Note: the PDK is modified. The flow below ran on IHP SG13G2 with a modified .lib file, in which the cells' delays, pin capacitances and power were randomly rescaled. The results are therefore not those of the original IHP SG13G2. The other PDK files (.lef, .gds, wire RC) are unchanged.

==> src/rtl/fir_pkg.sv <==
`default_nettype none
// ============================================================================
// Module   : fir_pkg
// Brief    : State encoding, default parameters and helpers shared by the
//            FIR MAC sequencer and its tap counter.
// Revision : 1.0 - initial release
// ============================================================================
package fir_pkg;

    localparam int c_DEF_NTAPS  = 16;
    localparam int c_DEF_ADDR_W = 5;
    localparam int c_DEF_NCHAN  = 2;
    localparam int c_DEF_SETTLE = 1;

    typedef enum logic [2:0] {
        ST_IDLE  = 3'd0,
        ST_CLEAR = 3'd1,
        ST_MAC   = 3'd2,
        ST_DRAIN = 3'd3,
        ST_WRITE = 3'd4
    } state_t;

    function automatic int clog2(input int value);
        int r;
        r = 0;
        while ((1 << r) < value) begin
            r = r + 1;
        end
        return r;
    endfunction

endpackage
`default_nettype wire

==> src/rtl/fir_tap_counter.sv <==
`default_nettype none
// ============================================================================
// Module   : fir_tap_counter
// Brief    : Tap index plus settle sub-counter with terminal-count flags and
//            look-ahead outputs so the parent can register its decodes.
// Revision : 1.0 - initial release
// ============================================================================
module fir_tap_counter
    import fir_pkg::*;
#(
    parameter int NTAPS  = c_DEF_NTAPS,
    parameter int ADDR_W = c_DEF_ADDR_W,
    parameter int SETTLE = c_DEF_SETTLE
) (
    input  logic              clk,
    input  logic              reset,
    input  logic              clr,
    input  logic              step,
    output logic [ADDR_W-1:0] tap_nxt,
    output logic              settle_tc,
    output logic              tap_tc,
    output logic              acc_nxt
);

    localparam int                c_SUB_W    = (clog2(SETTLE + 1) > 0) ? clog2(SETTLE + 1) : 1;
    localparam logic [c_SUB_W-1:0] c_SUB_LAST = c_SUB_W'(SETTLE);
    localparam logic [ADDR_W-1:0]  c_TAP_LAST = ADDR_W'(NTAPS - 1);

    logic [ADDR_W-1:0]  tap_q;
    logic [ADDR_W-1:0]  tap_d;
    logic [c_SUB_W-1:0] sub_q;
    logic [c_SUB_W-1:0] sub_d;

    assign settle_tc = (sub_q == c_SUB_LAST);
    assign tap_tc    = (tap_q == c_TAP_LAST);

    always_comb begin
        tap_d = tap_q;
        sub_d = sub_q;
        if (clr) begin
            tap_d = '0;
            sub_d = '0;
        end else if (step) begin
            if (settle_tc) begin
                sub_d = '0;
                // Wrapping to zero leaves the counter ready for the next channel.
                tap_d = tap_tc ? '0 : (tap_q + ADDR_W'(1));
            end else begin
                sub_d = sub_q + c_SUB_W'(1);
            end
        end
    end

    assign tap_nxt = tap_d;
    assign acc_nxt = (sub_d == c_SUB_LAST);

    always_ff @(posedge clk or posedge reset) begin
        if (reset) begin
            tap_q <= '0;
            sub_q <= '0;
        end else begin
            tap_q <= tap_d;
            sub_q <= sub_d;
        end
    end

endmodule
`default_nettype wire

==> src/rtl/fir_mac_sequencer.sv <==
`default_nettype none
// ============================================================================
// Module   : fir_mac_sequencer
// Brief    : Multi-channel FIR control sequencer: clears the accumulator,
//            walks all taps with programmable settle, then writes each result.
// Revision : 1.0 - initial release
// ============================================================================
module fir_mac_sequencer
    import fir_pkg::*;
#(
    parameter  int NTAPS  = c_DEF_NTAPS,
    parameter  int ADDR_W = c_DEF_ADDR_W,
    parameter  int NCHAN  = c_DEF_NCHAN,
    parameter  int SETTLE = c_DEF_SETTLE,
    localparam int CH_W   = (NCHAN > 1) ? clog2(NCHAN) : 1
) (
    input  logic                   clk,
    input  logic                   reset,
    input  logic                   start,
    input  logic [ADDR_W-1:0]      ram_ptr,
    output logic                   busy,
    output logic                   done,
    output logic                   overrun,
    output logic                   acc_zero,
    output logic                   acc_en,
    output logic                   da_we,
    output logic [CH_W-1:0]        da_chan,
    output logic [ADDR_W-1:0]      rom_addr,
    output logic [CH_W+ADDR_W-1:0] ram_addr,
    output logic                   ram_we
);

    localparam logic [CH_W-1:0] c_CHAN_LAST = CH_W'(NCHAN - 1);

    state_t                   state_q, state_d;
    logic [ADDR_W-1:0]        ptr_q, ptr_d;
    logic [CH_W-1:0]          chan_q, chan_d;
    logic                     busy_q, busy_d;
    logic                     done_q, done_d;
    logic                     overrun_q, overrun_d;
    logic                     acc_zero_q, acc_zero_d;
    logic                     acc_en_q, acc_en_d;
    logic                     da_we_q, da_we_d;
    logic [CH_W-1:0]          da_chan_q, da_chan_d;
    logic [ADDR_W-1:0]        rom_addr_q, rom_addr_d;
    logic [CH_W+ADDR_W-1:0]   ram_addr_q, ram_addr_d;
    logic                     ram_we_q, ram_we_d;

    logic                     last_chan;
    logic                     start_ok;
    logic [ADDR_W-1:0]        tap_nxt;
    logic                     settle_tc;
    logic                     tap_tc;
    logic                     acc_nxt;

    fir_tap_counter #(
        .NTAPS  (NTAPS),
        .ADDR_W (ADDR_W),
        .SETTLE (SETTLE)
    ) u_tap_counter (
        .clk       (clk),
        .reset     (reset),
        .clr       (state_q == ST_CLEAR),
        .step      (state_q == ST_MAC),
        .tap_nxt   (tap_nxt),
        .settle_tc (settle_tc),
        .tap_tc    (tap_tc),
        .acc_nxt   (acc_nxt)
    );

    always_comb begin
        last_chan = (chan_q == c_CHAN_LAST);
        state_d   = state_q;
        ptr_d     = ptr_q;
        chan_d    = chan_q;
        overrun_d = overrun_q;
        done_d    = 1'b0;
        start_ok  = 1'b0;

        case (state_q)
            ST_IDLE:  start_ok = start;
            ST_CLEAR: state_d  = ST_MAC;
            ST_MAC: begin
                if (settle_tc && tap_tc) begin
                    state_d = ST_DRAIN;
                end
            end
            ST_DRAIN: state_d = ST_WRITE;
            ST_WRITE: begin
                if (!last_chan) begin
                    chan_d  = chan_q + CH_W'(1);
                    state_d = ST_CLEAR;
                end else begin
                    done_d   = 1'b1;
                    state_d  = ST_IDLE;
                    // A start coinciding with the final write chains straight into the next pass.
                    start_ok = start;
                end
            end
            default: state_d = ST_IDLE;
        endcase

        if (start_ok) begin
            state_d = ST_CLEAR;
            ptr_d   = ram_ptr;
            chan_d  = '0;
        end else if (start && (state_q != ST_IDLE)) begin
            overrun_d = 1'b1;
        end

        // Outputs are decoded from the next state so they line up with it once registered.
        busy_d     = (state_d != ST_IDLE);
        ram_we_d   = ~busy_d;
        acc_zero_d = (state_d == ST_CLEAR);
        acc_en_d   = (state_d == ST_MAC) && acc_nxt;
        da_we_d    = (state_d == ST_WRITE);
        da_chan_d  = da_we_d ? chan_d : da_chan_q;
        rom_addr_d = tap_nxt;
        ram_addr_d = {chan_d, ptr_d - tap_nxt};
    end

    always_ff @(posedge clk or posedge reset) begin
        if (reset) begin
            state_q    <= ST_IDLE;
            ptr_q      <= '0;
            chan_q     <= '0;
            busy_q     <= 1'b0;
            done_q     <= 1'b0;
            overrun_q  <= 1'b0;
            acc_zero_q <= 1'b0;
            acc_en_q   <= 1'b0;
            da_we_q    <= 1'b0;
            da_chan_q  <= '0;
            rom_addr_q <= '0;
            ram_addr_q <= '0;
            ram_we_q   <= 1'b1;
        end else begin
            state_q    <= state_d;
            ptr_q      <= ptr_d;
            chan_q     <= chan_d;
            busy_q     <= busy_d;
            done_q     <= done_d;
            overrun_q  <= overrun_d;
            acc_zero_q <= acc_zero_d;
            acc_en_q   <= acc_en_d;
            da_we_q    <= da_we_d;
            da_chan_q  <= da_chan_d;
            rom_addr_q <= rom_addr_d;
            ram_addr_q <= ram_addr_d;
            ram_we_q   <= ram_we_d;
        end
    end

    assign busy     = busy_q;
    assign done     = done_q;
    assign overrun  = overrun_q;
    assign acc_zero = acc_zero_q;
    assign acc_en   = acc_en_q;
    assign da_we    = da_we_q;
    assign da_chan  = da_chan_q;
    assign rom_addr = rom_addr_q;
    assign ram_addr = ram_addr_q;
    assign ram_we   = ram_we_q;

endmodule
`default_nettype wire

==> config.mk <==
export PLATFORM = ihp-sg13g2
export DESIGN_NAME = fir_mac_sequencer
export DESIGN_NICKNAME = d
export VERILOG_FILES = /design/src/rtl/fir_pkg.sv /design/src/rtl/fir_tap_counter.sv /design/src/rtl/fir_mac_sequencer.sv
export SDC_FILE = /design/constraint.sdc
export NUM_CORES = 1
export LEC_CHECK = 0
export ABC_AREA = 1
export BUFFER_PORTS_ARGS = -buffer_cell sg13g2_buf_1
export CAP_MARGIN = 20
export CORE_AREA = 18 18 84 87
export CTS_CLUSTER_DIAMETER = 100
export CTS_CLUSTER_SIZE = 4
export DETAILED_ROUTE_END_ITERATION = 8
export DIE_AREA = 0 0 102 105
export LIB_FILES = /design/modified/sg13g2_stdcell_typ_1p20V_25C.lib
export PLACE_DENSITY = 0.88
export SETUP_SLACK_MARGIN = 0.1
export SLEW_MARGIN = 20
export SYNTH_ARGS = -nofsm -noshare
export SYNTH_HDL_FRONTEND = slang
export SYNTH_SLANG_ARGS = --single-unit
==> constraint.sdc <==
create_clock -name clk -period 2 [get_ports clk]
set_input_delay 0.3 -clock clk [delete_from_list [all_inputs] [get_ports clk]]
set_output_delay 0.3 -clock clk [all_outputs]
set_load 0.005 [all_outputs]
==> ihp-sg13g2_excerpts/config.mk <==
# Some lines of ihp-sg13g2/config.mk
# The design's config.mk overrides what is set with ?=.
export DONT_USE_CELLS += \
sg13g2_lgcp_1 \
sg13g2_sighold \
sg13g2_slgcp_1 \
sg13g2_dfrbp_2
export IO_PLACER_V ?= Metal2
export IO_PLACER_H ?= Metal3
export MIN_ROUTING_LAYER    ?= Metal2
export MAX_ROUTING_LAYER    ?= Metal5
==> ihp-sg13g2_excerpts/tech.lef <==
# Some lines of ihp-sg13g2/lef/sg13g2_tech.lef
LAYER Metal1
  TYPE ROUTING ;
  DIRECTION HORIZONTAL ;
  PITCH 0.42 ;
  WIDTH 0.16 ;
END Metal1
LAYER Metal2
  TYPE ROUTING ;
  DIRECTION VERTICAL ;
  PITCH 0.48 ;
  WIDTH 0.20 ;
END Metal2
LAYER Metal3
  TYPE ROUTING ;
  DIRECTION HORIZONTAL ;
  PITCH 0.42 ;
  WIDTH 0.20 ;
END Metal3
LAYER Metal4
  TYPE ROUTING ;
  DIRECTION VERTICAL ;
  PITCH 0.48 ;
  WIDTH 0.20 ;
END Metal4
LAYER Metal5
  TYPE ROUTING ;
  DIRECTION HORIZONTAL ;
  PITCH 0.42 ;
  WIDTH 0.20 ;
END Metal5
# Some lines of ihp-sg13g2/lef/sg13g2_stdcell.lef
SITE CoreSite
  CLASS CORE ;
  SIZE 0.48 BY 3.78 ;
END CoreSite
==> ihp-sg13g2_excerpts/setRC.tcl <==
# Some lines of ihp-sg13g2/setRC.tcl
# kohm/um and pF/um, for estimates until the routed wires are extracted.
set_layer_rc -layer Metal2 -resistance 2.53519E-03 -capacitance 1.69121E-04
set_layer_rc -layer Metal3 -resistance 1.54329E-03 -capacitance 1.82832E-04
set_layer_rc -layer Metal4 -resistance 6.31424E-04 -capacitance 1.66454E-04
set_layer_rc -layer Metal5 -resistance 6.84051E-04 -capacitance 8.57431E-05
set_wire_rc -signal -resistance 2.07259E-03 -capacitance 1.73072E-04
set_wire_rc -clock -resistance 2.48603E-03 -capacitance 1.44812E-04
==> ihp-sg13g2_excerpts/modified/cells.lib <==
/* modified .lib: these are not the original PDK's values */
/* Excerpt of the modified library that the flow read. It holds, for a selection of cell families,
   the type with the most instances after synthesis of the first run. Some cells of the worst setup
   path after synthesis of the first run are included. Delay tables are given for some arcs of that
   path, cut to the rows and columns near its slews and loads. Of an arc's conditions, only those
   that set its delay on the path are kept. The other tables are samples, cut to their first index
   points. Everything else is left out. */
/* /design/modified/sg13g2_stdcell_typ_1p20V_25C.lib (modified) */
library (sg13g2_stdcell_typ_1p20V_25C) {
  delay_model : table_lookup;
  capacitive_load_unit (1,pf);
  leakage_power_unit : "1pW";
  time_unit : "1ns";
  voltage_unit : "1V";
  nom_voltage : 1.2;
  power_lut_template (POWER_7x7ds1) {
    variable_1 : input_transition_time;
    variable_2 : total_output_net_capacitance;
  }
  lu_table_template (TIMING_DELAY_7x7ds1) {
    variable_1 : input_net_transition;
    variable_2 : total_output_net_capacitance;
  }
  power_lut_template (passive_POWER_7x1ds1) {
    variable_1 : input_transition_time;
  }
  cell (sg13g2_buf_2) {
    area : 9.072;
    cell_leakage_power : 205.146;
    pin (X) {
      direction : "output";
      function : "A";
      timing () {
        related_pin : "A";
        timing_sense : positive_unate;
        timing_type : combinational;
        cell_rise (TIMING_DELAY_7x7ds1) {
          index_1 ("0.0186, 0.0966, 0.174");
          index_2 ("0.001, 0.0468");
          values ( \
            "0.068964, 0.155228", \
            "0.115015, 0.202609", \
            "0.144812, 0.234228" \
          );
        }
      }
    }
    pin (A) {
      direction : "input";
      capacitance : 0.00251449;
      rise_capacitance : 0.00255648;
      fall_capacitance : 0.0024725;
    }
  }
  cell (sg13g2_dfrbpq_1) {
    area : 48.9888;
    cell_leakage_power : 627.935;
    pin (Q) {
      direction : "output";
      function : "IQ";
      timing () {
        related_pin : "CLK";
        timing_sense : non_unate;
        timing_type : rising_edge;
        cell_fall (TIMING_DELAY_7x7ds1) {
          index_1 ("0.0186, 0.0966");
          index_2 ("0.001, 0.0234");
          values ( \
            "0.183599, 0.24885", \
            "0.228354, 0.293755" \
          );
        }
      }
    }
    pin (CLK) {
      direction : "input";
      capacitance : 0.00238192;
      rise_capacitance : 0.00255364;
      fall_capacitance : 0.00218159;
      internal_power () {
        rise_power (passive_POWER_7x1ds1) {
          index_1 ("0.0186, 0.0966, 0.174");
          values ( \
            "0.0109363, 0.0105539, 0.01058" \
          );
        }
      }
    }
    pin (D) {
      direction : "input";
      capacitance : 0.00122087;
      rise_capacitance : 0.0012122;
      fall_capacitance : 0.00122956;
    }
    pin (RESET_B) {
      direction : "input";
      capacitance : 0.00437453;
      rise_capacitance : 0.00438307;
      fall_capacitance : 0.00436741;
    }
    ff (IQ,IQN) {
      clear : "RESET_B'";
      clocked_on : "CLK";
      next_state : "D";
    }
  }
  cell (sg13g2_inv_1) {
    area : 5.4432;
    cell_leakage_power : 109.626;
    pin (Y) {
      direction : "output";
      function : "!(A)";
      internal_power () {
        related_pin : "A";
        rise_power (POWER_7x7ds1) {
          index_1 ("0.0186, 0.0966");
          index_2 ("0.001, 0.0234");
          values ( \
            "0.0015791, 0.00203063", \
            "0.00157864, 0.00177928" \
          );
        }
      }
    }
    pin (A) {
      direction : "input";
      capacitance : 0.00283878;
      rise_capacitance : 0.00289001;
      fall_capacitance : 0.00278755;
    }
  }
  cell (sg13g2_inv_4) {
    area : 10.8864;
    pin (Y) {
      direction : "output";
      function : "!(A)";
      timing () {
        related_pin : "A";
        timing_sense : negative_unate;
        timing_type : combinational;
        cell_rise (TIMING_DELAY_7x7ds1) {
          index_1 ("0.0186, 0.0966");
          index_2 ("0.001, 0.0936, 0.156");
          values ( \
            "0.0207204, 0.104668, 0.158492", \
            "0.0385218, 0.157262, 0.213168" \
          );
        }
      }
    }
    pin (A) {
      direction : "input";
      capacitance : 0.0111089;
      rise_capacitance : 0.0113081;
      fall_capacitance : 0.0109096;
    }
  }
  cell (sg13g2_mux2_2) {
    area : 19.9584;
    cell_leakage_power : 612.398;
    pin (X) {
      direction : "output";
      function : "(!S*A0)+(S*A1)";
      timing () {
        related_pin : "A0";
        timing_sense : positive_unate;
        timing_type : combinational;
        cell_rise (TIMING_DELAY_7x7ds1) {
          index_1 ("0.0186, 0.0966");
          index_2 ("0.001, 0.0468, 0.078");
          values ( \
            "0.144918, 0.270097, 0.341278", \
            "0.205579, 0.331478, 0.402542" \
          );
        }
      }
    }
    pin (A0) {
      direction : "input";
      capacitance : 0.00327105;
      rise_capacitance : 0.00331763;
      fall_capacitance : 0.00322447;
    }
    pin (A1) {
      direction : "input";
      capacitance : 0.00339282;
      rise_capacitance : 0.00343956;
      fall_capacitance : 0.00334608;
    }
    pin (S) {
      direction : "input";
      capacitance : 0.00594977;
      rise_capacitance : 0.00600455;
      fall_capacitance : 0.00589499;
    }
  }
  cell (sg13g2_nand2_1) {
    area : 7.2576;
    cell_leakage_power : 160.054;
    pin (Y) {
      direction : "output";
      function : "!(A*B)";
      timing () {
        related_pin : "B";
        timing_sense : negative_unate;
        timing_type : combinational;
        cell_rise (TIMING_DELAY_7x7ds1) {
          index_1 ("0.0186, 0.0966, 0.174");
          index_2 ("0.001, 0.0234");
          values ( \
            "0.0307158, 0.104675", \
            "0.0605945, 0.154829", \
            "0.076488, 0.194996" \
          );
        }
      }
      internal_power () {
        related_pin : "B";
        rise_power (POWER_7x7ds1) {
          index_1 ("0.0186, 0.0966, 0.174");
          index_2 ("0.001, 0.0234");
          values ( \
            "0.00191815, 0.00206323", \
            "0.00176814, 0.00192937", \
            "0.00188254, 0.00186873" \
          );
        }
      }
    }
    pin (A) {
      direction : "input";
      capacitance : 0.00308795;
      rise_capacitance : 0.00313257;
      fall_capacitance : 0.00304332;
    }
    pin (B) {
      direction : "input";
      capacitance : 0.00318659;
      rise_capacitance : 0.00331275;
      fall_capacitance : 0.00306041;
    }
  }
  cell (sg13g2_nand2_2) {
    area : 10.8864;
    pin (Y) {
      direction : "output";
      function : "!(A*B)";
      timing () {
        related_pin : "B";
        timing_sense : negative_unate;
        timing_type : combinational;
        cell_rise (TIMING_DELAY_7x7ds1) {
          index_1 ("0.0186, 0.0966");
          index_2 ("0.001, 0.0468");
          values ( \
            "0.0285507, 0.104777", \
            "0.0565763, 0.154865" \
          );
        }
      }
    }
    pin (A) {
      direction : "input";
      capacitance : 0.00598303;
      rise_capacitance : 0.00608212;
      fall_capacitance : 0.00588396;
    }
    pin (B) {
      direction : "input";
      capacitance : 0.00611305;
      rise_capacitance : 0.00636897;
      fall_capacitance : 0.00585713;
    }
  }
  cell (sg13g2_nand2b_1) {
    area : 9.072;
    pin (Y) {
      direction : "output";
      function : "!(!A_N*B)";
      timing () {
        related_pin : "B";
        timing_sense : negative_unate;
        timing_type : combinational;
        cell_rise (TIMING_DELAY_7x7ds1) {
          index_1 ("0.174, 0.3294");
          index_2 ("0.001, 0.0234, 0.039");
          values ( \
            "0.0767609, 0.195436, 0.25282", \
            "0.0982019, 0.258446, 0.330034" \
          );
        }
      }
    }
    pin (A_N) {
      direction : "input";
      capacitance : 0.00239913;
      rise_capacitance : 0.00243115;
      fall_capacitance : 0.00236712;
    }
    pin (B) {
      direction : "input";
      capacitance : 0.00323715;
      rise_capacitance : 0.00336377;
      fall_capacitance : 0.00311053;
    }
  }
  cell (sg13g2_nor2_1) {
    area : 7.2576;
    cell_leakage_power : 159.213;
    pin (Y) {
      direction : "output";
      function : "!(A+B)";
      timing () {
        related_pin : "A";
        timing_sense : negative_unate;
        timing_type : combinational;
        cell_rise (TIMING_DELAY_7x7ds1) {
          index_1 ("0.0186, 0.0966, 0.174");
          index_2 ("0.001, 0.0234, 0.039");
          values ( \
            "0.0683751, 0.281855, 0.428194", \
            "0.106945, 0.332585, 0.479417", \
            "0.127903, 0.376849, 0.525554" \
          );
        }
      }
    }
    pin (A) {
      direction : "input";
      capacitance : 0.00285824;
      rise_capacitance : 0.00283145;
      fall_capacitance : 0.00288503;
    }
    pin (B) {
      direction : "input";
      capacitance : 0.00274392;
      rise_capacitance : 0.0028132;
      fall_capacitance : 0.00267462;
    }
  }
  cell (sg13g2_o21ai_1) {
    area : 9.072;
    cell_leakage_power : 196.292;
    pin (Y) {
      direction : "output";
      function : "!((A1+A2)*B1)";
      timing () {
        related_pin : "A1";
        timing_sense : negative_unate;
        timing_type : combinational;
        cell_rise (TIMING_DELAY_7x7ds1) {
          index_1 ("0.0186, 0.0966");
          index_2 ("0.001, 0.0234");
          values ( \
            "0.114299, 0.382402", \
            "0.163046, 0.437815" \
          );
        }
      }
    }
    pin (A1) {
      direction : "input";
      capacitance : 0.0030344;
      rise_capacitance : 0.00311776;
      fall_capacitance : 0.00295103;
    }
    pin (A2) {
      direction : "input";
      capacitance : 0.00300654;
      rise_capacitance : 0.00317479;
      fall_capacitance : 0.00283829;
    }
    pin (B1) {
      direction : "input";
      capacitance : 0.00288867;
      rise_capacitance : 0.00296966;
      fall_capacitance : 0.00280768;
    }
  }
  cell (sg13g2_or3_1) {
    area : 12.7008;
    cell_leakage_power : 188.981;
    pin (X) {
      direction : "output";
      function : "(A+B+C)";
      timing () {
        related_pin : "A";
        timing_sense : positive_unate;
        timing_type : combinational;
        cell_rise (TIMING_DELAY_7x7ds1) {
          index_1 ("0.0186, 0.0966, 0.174");
          index_2 ("0.001, 0.0234");
          values ( \
            "0.0690753, 0.141451", \
            "0.112823, 0.18562", \
            "0.142566, 0.216532" \
          );
        }
      }
    }
    pin (A) {
      direction : "input";
      capacitance : 0.002698;
      rise_capacitance : 0.002709;
      fall_capacitance : 0.00268701;
    }
    pin (B) {
      direction : "input";
      capacitance : 0.00262874;
      rise_capacitance : 0.00266696;
      fall_capacitance : 0.00259052;
    }
    pin (C) {
      direction : "input";
      capacitance : 0.0024992;
      rise_capacitance : 0.00259937;
      fall_capacitance : 0.00239905;
    }
  }
  cell (sg13g2_xnor2_1) {
    area : 14.5152;
    cell_leakage_power : 366.162;
    pin (Y) {
      direction : "output";
      function : "!(A^B)";
      timing () {
        related_pin : "B";
        timing_sense : positive_unate;
        timing_type : combinational;
        when : "A";
        cell_fall (TIMING_DELAY_7x7ds1) {
          index_1 ("0.0186, 0.0966, 0.174");
          index_2 ("0.001, 0.0234");
          values ( \
            "0.0906443, 0.205619", \
            "0.130987, 0.249002", \
            "0.157182, 0.276656" \
          );
        }
      }
    }
    pin (A) {
      direction : "input";
      capacitance : 0.00489096;
      rise_capacitance : 0.00491983;
      fall_capacitance : 0.00486208;
    }
    pin (B) {
      direction : "input";
      capacitance : 0.00442683;
      rise_capacitance : 0.00444536;
      fall_capacitance : 0.0044083;
    }
  }
}
The following results are with the modified .lib, not the original.
======== The excerpt's cells in the synthesized netlist of the first run ========
cells by type
  library cell                   count  area of all instances (um^2)
  dfrbpq_1                       27     1322.7
  nand2_1                        22     159.7
  inv_1                          17     92.5
  nand2_2                        8      87.1
  xnor2_1                        5      72.6
  nand2b_1                       5      45.4
  o21ai_1                        4      36.3
  nor2_1                         3      21.8
  mux2_2                         1      20.0
  or3_1                          1      12.7
  inv_4                          1      10.9
  buf_2                          1      9.1
  types not in the excerpt (11)  31     308.4
  all cells                      126    2199.1

======== Worst setup path after synthesis of the first run, arc by arc ========
No wires, ideal clock.
launch
  path type ............................... register to register
  launch clock arrival .................... 0.0000 ns
arc by arc
  library cell  arc       transitions   input slew (ns)  output load (pF)  arc delay (ns)  arrival at the output (ns)
  dfrbpq_1      CLK -> Q  rise -> fall  0.0000           0.0217            0.2331          0.2331
  inv_4         A -> Y    fall -> rise  0.0877           0.0126            0.0509          0.2839
  nand3_1       B -> Y    rise -> fall  0.0405           0.0144            0.1656          0.4496
  inv_2         A -> Y    fall -> rise  0.1654           0.0062            0.0666          0.5162
  nand4_1       A -> Y    rise -> fall  0.0552           0.0117            0.1813          0.6975
  nand2b_1      B -> Y    fall -> rise  0.1923           0.0033            0.0922          0.7897
  nand3_1       B -> Y    rise -> fall  0.0699           0.0102            0.1491          0.9388
  xnor2_1       B -> Y    fall -> fall  0.1286           0.0080            0.1789          1.1177
  nand2_1       B -> Y    fall -> rise  0.0881           0.0061            0.0782          1.1959
  nand2_2       A -> Y    rise -> fall  0.0592           0.0103            0.0710          1.2669
  nand2_2       A -> Y    fall -> rise  0.0574           0.0092            0.0506          1.3176
  nand3_1       A -> Y    rise -> fall  0.0557           0.0059            0.1007          1.4182
  nand2_2       B -> Y    fall -> rise  0.0908           0.0012            0.0549          1.4732
at the end point
  arrival ................................. 1.4732 ns
  required time ........................... 1.8564 ns
  path slack .............................. 0.3832 ns

The following results are with the modified .lib, not the original.
==> impl_metrics.env, run 1 <==
export IMPL_antenna_found_initial=0
export IMPL_synthCells=126
export IMPL_post_dp_hpwl_mm=2.92
export IMPL_drc=0
export IMPL_drv_slew=0
export IMPL_fillers=253
export IMPL_crit_type="flip-flop to flip-flop"
export IMPL_vias_per_cell=5.49
export IMPL_cts_root_buffer="buf_2"
export IMPL_start_util_pct=49.1
export IMPL_synth_top_area_cell="dfrbpq_1"
export IMPL_clock_sinks=27
export IMPL_min_period_over_period_pct=89.4
export IMPL_route_top_layer_used="Metal4"
export IMPL_seq_area_um2=1330
export IMPL_netlist_cell_type_count=23
export IMPL_powerDensity_nw_per_um2=318
export IMPL_final_cells=171
export IMPL_status="finished, final reports clean"
export IMPL_clockBufferDepth=2
export IMPL_internal_power_mw=0.722
export IMPL_p_switching_mw=0.101
export IMPL_grt_remaining_overflow=0
export IMPL_diodes=0
export IMPL_relSlewSlack_pct=87.7
export IMPL_taps=0
export IMPL_core_um2=4470
export IMPL_fin_ws_ps=212
export IMPL_drive_gt1_share_pct=20.5
export IMPL_rows=18
export IMPL_hold_path_class="input pin to flip-flop"
export IMPL_cp_required_ps=2110
export IMPL_clkSlewWorstSetupHoldPaths_ps=90
export IMPL_pwr_share_clk_pct=16.3
export IMPL_route_antenna_remaining_nets=0
export IMPL_place_congestion=0.508
export IMPL_clock_latency_ps=240
export IMPL_netlist_area_um2=2200
export IMPL_numCtsBuffers=5
export IMPL_drtIter0Drc=79
export IMPL_die_area_um2=10700
export IMPL_fin_skew_ps=9.12
export IMPL_wl_metal4_um=102
export IMPL_yosys_register_bits=27
export IMPL_grt_max_degree=9
export IMPL_stdcell_area_um2=2590
export IMPL_wl_per_cell_um=21.5
export IMPL_peakVddDrop_mv=1.91
export IMPL_dp_cells=157
export IMPL_timing_fmax_mhz=559
export IMPL_sequentialPowerShare_pct=82.3
export IMPL_startpoint_type="flip-flop"
export IMPL_dr_total_vias=938
export IMPL_power_leakage_nw=160
export IMPL_synth_top_area_share_pct=60.1
export IMPL_worstPathArrival_ps=1900
export IMPL_drt_total_wl_mm=3.68
export IMPL_final_hold_viol_count=0
export IMPL_min_period_ps=1790
export IMPL_rsz0062_at_grt="no"
export IMPL_synth_top_cells_by_area="dfrbpq_1, nand2_1, nand3_1, inv_1, nand2_2"
export IMPL_track_usage_pct=4.62
export IMPL_dr_pass1_iters=4
export IMPL_post_place_ws_ps=139
export IMPL_die_x_um=102
export IMPL_worst_pin_slew_ps=308
export IMPL_grt_pass1_wl_mm=5.33
export IMPL_combPwrFrac_pct=1.4
export IMPL_syn_nets=134
export IMPL_cts_tree="done"
export IMPL_switching_share_pct=12.3
export IMPL_ctsHoldBuffers=0
export IMPL_synth_seq_area_share_pct=60.1
export IMPL_critPathCaptureType="flip-flop"
export IMPL_io_pins=27
export IMPL_port_buffer_count=26
export IMPL_final_cell_mix="buf_1, dfrbpq_1, inv_1"
export IMPL_grt_pass1_vias=832
export IMPL_num_nets_final=180
export IMPL_cap_violations=0
export IMPL_path_max_fanout=6
export IMPL_metal2Wirelength_mm=2.24
export IMPL_final_common_cell="buf_1"
export IMPL_dieHeight_um=105
export IMPL_post_dp_cell_area_um2=2420
export IMPL_multi_input_area_um2=746
export IMPL_fin_tns_setup_ps=0
export IMPL_finalSetupViolations=0
export IMPL_metal3_length_mm=1.33
export IMPL_drv_fanout=0
export IMPL_synth_warnings=1
export IMPL_syn_area_per_cell_um2=17.5
export IMPL_area_growth_pct=17.7
export IMPL_htreeDepth=2
-- sequential cells by signal, indices dropped and copies added (netlist names), 3 cells and up --
| signal | flops |
|---|---|
| ram_addr | 5 |
| u_tap_counter.tap_q | 5 |
| ptr_q | 5 |
| state_q | 3 |
-- worst max-delay path: stages (launching register included) --
cell and delay, ps:
dfrbpq_2 280, inv_4 40, nand4_1 210, nand2_2 130, nand2_2 150, buf_8 150
mux2_2 250, xnor2_1 190, nand2_2 120, nand2_2 60, nand2_2 60, nand2_2 30
-- path summary, 6_finish.rpt --
path                                  from                      to  slack, ps  cells after the start
max in group asynchronous            reset                 overrun       1180                      4
worst max register to register  state_q[1]             ram_addr[4]        210                     11
worst min register to register     overrun                 overrun        340                      1
min in group asynchronous            reset  u_tap_counter.tap_q[4]        350                      2
worst max-delay path            state_q[1]             ram_addr[4]        210                     11
worst min-delay path            ram_ptr[1]                ptr_q[1]        330                      3
-- metal layers --
| layer | vias to the layer above | GRT usage, % |
|---|---|---|
| Metal5 | - | 0 |
| Metal4 | 0 | 0 |
| Metal2 | 408 | 13.8 |
| Metal3 | 25 | 5.95 |
| Metal1 | 505 | - |
-- cell type report --
| type | count | share of cell area [%] |
|---|---|---|
| flip-flops and latches | 27 | 51.4 |
| multi-input cells | 74 | 28.8 |
| repair buffers | 41 | 12.1 |
| clock buffers | 6 | 2.10 |
| inverters | 23 | 5.54 |
-- Yosys cell counts --
library cell  instances
o21ai_1               4
or3_1                 1
nand4_1               3
nand2b_2              1
dfrbpq_1             27
xnor2_1               5
nand2b_1              5
nand2_1              22
inv_1                17
mux2_2                1
buf_2                 1
buf_1                 1
or2_1                 1
inv_4                 1
nand3b_1              1
xor2_1                2
nor3_1                1
nor2_1                3
nand3_1              14
nand2_2               8
inv_2                 5
nor2b_2               1
mux2_1                1
-- repair_timing --
item                                    4_1_cts  5_1_grt
resized for setup                             0       14
setup buffers                                 0        8
endpoints found under the setup margin        0        2
-- through the flow --
step           util (%)  hold slack [ps]  power, mW
4_1_cts            55.4              316      0.828
6_report           57.8              332      0.823
5_1_grt            57.8              329      0.844
2_1_floorplan         -              324      0.696
3_5_place_dp       54.1              325      0.703
3_3_place_gp       54.1              324      0.702
-- kinds of logic (layout without fill, tap and decap cells) --
group           Yosys count  in the layout  synth area share (%)
mux                       2              2                  1.73
compound gates            4              4                  1.65
flops                    27             27                  60.1
simple gates             61             61                  24.8
buf+inv                  25             70                  7.10
xor+xnor                  7              7                  4.62
-- power by group through the flow --
| stage | logic [mW] | registers (mW) | clock network [mW] |
|---|---|---|---|
| after floorplan | 0.00521 | 0.691 | 0 |
| after global placement | 0.0115 | 0.691 | 0 |
| after detailed placement | 0.0117 | 0.691 | 0 |
| after CTS | 0.0117 | 0.675 | 0.141 |
| after global routing | 0.0134 | 0.674 | 0.157 |
| final | 0.0117 | 0.677 | 0.134 |
Power figures use the tool's default switching activity.
==> inputs of run 2 (changes only) <==
--- a/config.mk
+++ b/config.mk
@@ -8,13 +8,13 @@
 export ABC_AREA = 1
 export BUFFER_PORTS_ARGS = -buffer_cell sg13g2_buf_1
 export CAP_MARGIN = 20
-export CORE_AREA = 18 18 84 87
+export CORE_AREA = 18 18 86 89
 export CTS_CLUSTER_DIAMETER = 100
 export CTS_CLUSTER_SIZE = 4
 export DETAILED_ROUTE_END_ITERATION = 8
-export DIE_AREA = 0 0 102 105
+export DIE_AREA = 0 0 104 107
 export LIB_FILES = /design/modified/sg13g2_stdcell_typ_1p20V_25C.lib
-export PLACE_DENSITY = 0.88
+export PLACE_DENSITY = 0.84
 export SETUP_SLACK_MARGIN = 0.1
 export SLEW_MARGIN = 20
 export SYNTH_ARGS = -nofsm -noshare
The following results are with the modified .lib, not the original.
==> run 2 against run 1 <==
  * Via count down 3.2%
  * Sequential power about the same
  * Flip-flop and latch count unchanged
  * Hold slack better by 11 ps
  * Critical path type unchanged
  * Largest cell class unchanged
  * Highest routed layer unchanged
==> impl_metrics.env, run 2 (synthesis gave the netlist of run 1 again) <==
export IMPL_min_period_ps=1800
export IMPL_grt_busiest_layer="Metal2"
export IMPL_post_place_ws_ps=132
export IMPL_drtIter0Drc=58
export IMPL_drt_total_wl_mm=3.69
export IMPL_clockBufferDepth=2
export IMPL_timing_fmax_mhz=555
export IMPL_metal2Wirelength_mm=2.25
export IMPL_sequentialPowerShare_pct=81.8
export IMPL_vias_per_cell=5.34
export IMPL_route_antenna_remaining_nets=0
export IMPL_core_um2=4600
export IMPL_dp_cells=157
export IMPL_worstPathArrival_ps=1920
export IMPL_switching_share_pct=12.7
export IMPL_dr_pass1_iters=4
export IMPL_cp_required_ps=2120
export IMPL_fin_tns_setup_ps=0
export IMPL_clkSlewWorstSetupHoldPaths_ps=90
export IMPL_dieHeight_um=107
export IMPL_final_cells=170
export IMPL_grt_remaining_overflow=0
export IMPL_pwr_share_clk_pct=16.7
export IMPL_p_switching_mw=0.105
export IMPL_dr_total_vias=908
export IMPL_peakVddDrop_mv=2.37
export IMPL_die_x_um=104
export IMPL_diodes=0
export IMPL_internal_power_mw=0.721
export IMPL_final_hold_viol_count=0
export IMPL_powerDensity_nw_per_um2=324
export IMPL_wl_metal4_um=152
export IMPL_start_util_pct=47.8
export IMPL_metal3_length_mm=1.29
export IMPL_startpoint_type="flip-flop"
export IMPL_antenna_found_initial=0
export IMPL_crit_type="flip-flop to flip-flop"
export IMPL_cts_root_buffer="buf_2"
export IMPL_critPathCaptureType="flip-flop"
export IMPL_grt_pass1_vias=895
export IMPL_num_nets_final=179
export IMPL_place_congestion=0.451
export IMPL_numCtsBuffers=5
export IMPL_drive_gt1_share_pct=17.6
export IMPL_worst_pin_slew_ps=282
export IMPL_final_common_cell="buf_1"
export IMPL_port_buffer_count=26
export IMPL_taps=0
export IMPL_hold_worst_slack_ps=343
export IMPL_combPwrFrac_pct=1.5
export IMPL_rsz0062_at_grt="no"
export IMPL_use_metal4_pct=0.0915
export IMPL_io_pins=27
export IMPL_post_dp_hpwl_mm=2.94
export IMPL_grt_metal2_usage_pct=14.6
export IMPL_cts_tree="done"
export IMPL_path_max_fanout=5
export IMPL_ctsHoldBuffers=0
export IMPL_status="finished, final reports clean"
export IMPL_clock_sinks=27
export IMPL_final_cell_mix="buf_1, dfrbpq_1, nand2_1"
export IMPL_min_period_over_period_pct=90.1
export IMPL_drv_fanout=0
export IMPL_power_leakage_nw=172
export IMPL_drc=0
export IMPL_area_growth_pct=15.9
export IMPL_clock_latency_ps=250
export IMPL_hold_path_class="input pin to flip-flop"
export IMPL_finalSetupViolations=0
export IMPL_fin_ws_ps=199
export IMPL_fin_skew_ps=10.0
export IMPL_wl_per_cell_um=21.7
export IMPL_drv_slew=0
export IMPL_htreeDepth=2
export IMPL_die_area_um2=11100
export IMPL_grt_pass1_wl_mm=5.88
export IMPL_rows=18
export IMPL_relSlewSlack_pct=88.8
export IMPL_grtUsagemetal3_pct=6.60
export IMPL_grt_max_degree=9
export IMPL_cap_violations=0
export IMPL_track_usage_pct=5.01
run 2: layout make-up:
class | instances | area, um^2
Fill cell | 254 | 2060
Sequential cell | 27 | 1330
Multi-Input combinational cell | 74 | 728
Timing Repair Buffer | 40 | 299
Inverter | 23 | 140
Clock buffer | 6 | 54.4
run 2: worst max-delay path: stages, from the launching register on:
cell and delay (ps):
dfrbpq_2 270, inv_2 60, nand4_1 220, nand2_2 110, nand2_2 120, buf_2 160, mux2_2 270, xnor2_1 200
nand2_2 120, nand2_2 50, nand2_2 60, nand2_2 30
run 2: power groups by stage:
stage	Sequential, mW	Clock [mW]	Combinational [mW]
3_3_place_gp	0.691	0	0.0117
3_5_place_dp	0.691	0	0.0122
6_report	0.676	0.138	0.0121
4_1_cts	0.675	0.145	0.0123
2_1_floorplan	0.691	0	0.00521
5_1_grt	0.673	0.167	0.0135
run 2: path summary, 6_finish.rpt:
kind | depth (start not counted) | startpoint | slack, ps | endpoint
max | 11 | state_q[1] | 200 | ram_addr[4]
min | 3 | ram_ptr[1] | 340 | ptr_q[1]
max reg2reg | 11 | state_q[1] | 200 | ram_addr[4]
min reg2reg | 1 | overrun | 380 | overrun
max in group asynchronous | 4 | reset | 1070 | u_tap_counter.tap_q[0]
min in group asynchronous | 2 | reset | 350 | da_chan
run 2: per-stage QoR:
stage	area, um^2	util (%)	power, mW
after floorplan	2200	-	0.696
after global routing	2550	55.4	0.854
after CTS	2480	53.9	0.832
final	2550	55.4	0.826
after global placement	2420	52.6	0.703
after detailed placement	2420	52.6	0.703
run 2: repair_timing:
action,CTS,global route
gates resized for setup,1,5
endpoints found under the setup margin,2,2
pin swaps,1,5
setup buffers,0,7
run 2: metal layers:
layer	vias to the layer above	share of wire, %
Metal4	0	4.1
Metal1	500	-
Metal5	-	0
Metal2	383	61
Metal3	25	35
==> inputs of run 3 (changes only) <==
--- a/config.mk
+++ b/config.mk
@@ -6,17 +6,17 @@
 export NUM_CORES = 1
 export LEC_CHECK = 0
 export ABC_AREA = 1
-export BUFFER_PORTS_ARGS = -buffer_cell sg13g2_buf_1
-export CAP_MARGIN = 20
-export CORE_AREA = 18 18 86 89
+export BUFFER_PORTS_ARGS = -buffer_cell sg13g2_buf_2
+export CORE_AREA = 18 18 90 93
 export CTS_CLUSTER_DIAMETER = 100
 export CTS_CLUSTER_SIZE = 4
 export DETAILED_ROUTE_END_ITERATION = 8
-export DIE_AREA = 0 0 104 107
+export DIE_AREA = 0 0 108 111
 export LIB_FILES = /design/modified/sg13g2_stdcell_typ_1p20V_25C.lib
-export PLACE_DENSITY = 0.84
+export PLACE_DENSITY = 0.83
 export SETUP_SLACK_MARGIN = 0.1
 export SLEW_MARGIN = 20
 export SYNTH_ARGS = -nofsm -noshare
 export SYNTH_HDL_FRONTEND = slang
+export SYNTH_HIERARCHICAL = 1
 export SYNTH_SLANG_ARGS = --single-unit
The following results are with the modified .lib, not the original.
==> run 3 against run 2 <==
  * Die area is 7.7% higher
  * Critical path type unchanged
  * Via count rose by 11%
  * Sequential share of layout area up 1.1 points
==> impl_metrics.env, run 3 <==
export IMPL_drive_gt1_share_pct=34.4
export IMPL_netlist_cell_type_count=17
export IMPL_vias_per_cell=5.43
export IMPL_final_common_cell="dfrbpq_1"
export IMPL_track_usage_pct=5.07
export IMPL_startpoint_type="flip-flop"
export IMPL_die_area_um2=12000
export IMPL_path_max_fanout=6
export IMPL_min_period_ps=1780
export IMPL_path_cells="inv_4 -> nand4_1 -> nand2_2 -> nand2_2 -> buf_1 -> o21ai_1 -> xnor2_1 -> nand2_2 -> nand2_2 -> nand2_2 -> nand2_2"
export IMPL_dieHeight_um=111
export IMPL_clkSlewWorstSetupHoldPaths_ps=40
export IMPL_post_dp_hpwl_mm=2.94
export IMPL_r2r_start="state_q[1]"
export IMPL_synthTopCellsByCount="dfrbpq_1, inv_1, nand2_1, nand3_1, nand2_2"
export IMPL_synth_ff_type="dfrbpq_1"
export IMPL_critPathCaptureType="flip-flop"
export IMPL_syn_area_per_cell_um2=17.9
export IMPL_synth_seq_area_share_pct=63.6
export IMPL_cp_depth=11
export IMPL_cts_tree="done"
export IMPL_r2r_cells=11
export IMPL_synth_top_area_share_pct=63.6
export IMPL_fin_skew_ps=5.13
export IMPL_worst_pin_slew_ps=275
export IMPL_post_place_ws_ps=86.3
export IMPL_multi_input_area_um2=728
export IMPL_synth_warnings=4
export IMPL_drv_slew=0
export IMPL_cts_root_buffer="buf_4"
export IMPL_clock_latency_ps=270
export IMPL_max_stage_delay_ps=250
export IMPL_fillers=268
export IMPL_power_leakage_nw=190
export IMPL_numCtsBuffers=9
export IMPL_crit_end="ram_addr[4]"
export IMPL_yosys_cell_count_top_type="dfrbpq_1"
export IMPL_status="finished, final reports clean"
export IMPL_grt_pass1_vias=1011
export IMPL_grt_pass1_wl_mm=6.45
export IMPL_metal2Wirelength_mm=2.22
export IMPL_r2r_slack_ps=220
export IMPL_critPathLaunch="state_q[1]"
export IMPL_r2r_end="ram_addr[4]"
export IMPL_synth_top_cells_by_area="dfrbpq_1, nand2_1, inv_1, nand2_2, nand3_1"
export IMPL_cap_violations=0
export IMPL_htreeDepth=3
export IMPL_finalSetupViolations=0
export IMPL_fin_tns_setup_ps=0
export IMPL_clock_sinks=32
export IMPL_synthCells=138
export IMPL_io_pins=27
export IMPL_drv_fanout=0
export IMPL_core_um2=5140
export IMPL_route_antenna_remaining_nets=0
export IMPL_worstPathArrival_ps=1910
export IMPL_timing_fmax_mhz=563
export IMPL_dr_total_vias=1010
export IMPL_start_util_pct=48.0
export IMPL_drtIter0Drc=66
export IMPL_diodes=0
export IMPL_dr_pass1_iters=4
export IMPL_clockBufferDepth=2
export IMPL_metal3_length_mm=1.68
export IMPL_wl_metal4_um=148
export IMPL_min_period_over_period_pct=88.8
export IMPL_taps=0
export IMPL_synth_top_area_cell="dfrbpq_1"
export IMPL_fin_ws_ps=224
export IMPL_final_cell_mix="dfrbpq_1, buf_2, inv_1"
export IMPL_num_nets_final=196
export IMPL_crit_type="flip-flop to flip-flop"
export IMPL_area_growth_pct=20.3
export IMPL_wl_per_cell_um=21.8
export IMPL_hold_worst_slack_ps=294
export IMPL_cp_required_ps=2130
export IMPL_cp_buffers_inverters=2
export IMPL_peakVddDrop_mv=3.03
export IMPL_netlist_area_um2=2460
export IMPL_die_x_um=108
export IMPL_rsz0062_at_grt="no"
export IMPL_grt_remaining_overflow=0
export IMPL_powerDensity_nw_per_um2=363
export IMPL_grt_max_degree=9
export IMPL_drt_total_wl_mm=4.05
export IMPL_hold_path_class="input pin to flip-flop"
export IMPL_final_hold_viol_count=0
export IMPL_port_buffer_count=26
export IMPL_seq_area_um2=1570
export IMPL_cp_top_family="simple AND/OR/NAND/NOR gates"
export IMPL_relSlewSlack_pct=89.0
export IMPL_cp_slowest_cell="dfrbpq_2"
export IMPL_syn_nets=146
export IMPL_rows=19
export IMPL_antenna_found_initial=0
export IMPL_drc=0
export IMPL_yosys_register_bits=32
export IMPL_place_congestion=0.497
export IMPL_critPathMostFrequentCell="nand2_2"
[run 3: kinds of logic after synthesis]
family	share of synthesized area [%]
compound gates	2.58
simple gates	21.0
buf+inv	7.88
mux	0.810
flops	63.6
xor+xnor	4.12
[run 3: stage by stage]
stage          power [mW]  util, %  instances  instance area (um^2)
3_5_place_dp        0.840     53.3        169                  2740
5_1_grt              1.11     57.7        186                  2960
4_1_cts              1.08     56.0        178                  2880
2_1_floorplan       0.832        -        138                  2460
3_3_place_gp        0.839     53.3        169                  2740
6_report             1.08     57.7        186                  2960
[run 3: worst min-delay path, cell delays in order]
cell,delay [ps]
buf_2,90
nand3_1,60
nand2b_1,60
[run 3: area by class of cell]
cell class                 count  area share, %
clock buffer                   9           4.41
sequential                    32           53.2
multi-input combinational     74           24.6
inverter                      31           6.43
timing repair buffer          40           11.5
[run 3: how the worst min path moves through the flow]
stage	from	to	slack, ps	cells past startpoint
global route	start	overrun	280	3
floorplan	overrun	overrun	320	1
detailed placement	overrun	overrun	350	1
CTS	start	overrun	290	3
finish	start	overrun	290	3
global placement	overrun	overrun	330	1
[run 3: power breakdown]
part	internal [mW]	switching, mW	total [mW]
clock network	0.116	0.130	0.246
registers	0.818	0.0000000000000000298	0.818
logic	0.00358	0.00941	0.0130
total	0.937	0.139	1.08
[run 3: routing by layer]
metal   vias up  share of wire (%)  GRT usage (%)
Metal5        -                  0              0
Metal1      547                  -              -
Metal4        0                3.7          0.164
Metal2      437                 55           13.7
Metal3       26                 42           7.42
[run 3: repair_timing]
action	in CTS	in global routing
pin swaps	0	14
setup buffers	0	8
hold buffers	0	0
resized for setup	1	10
setup endpoints to repair	1	2
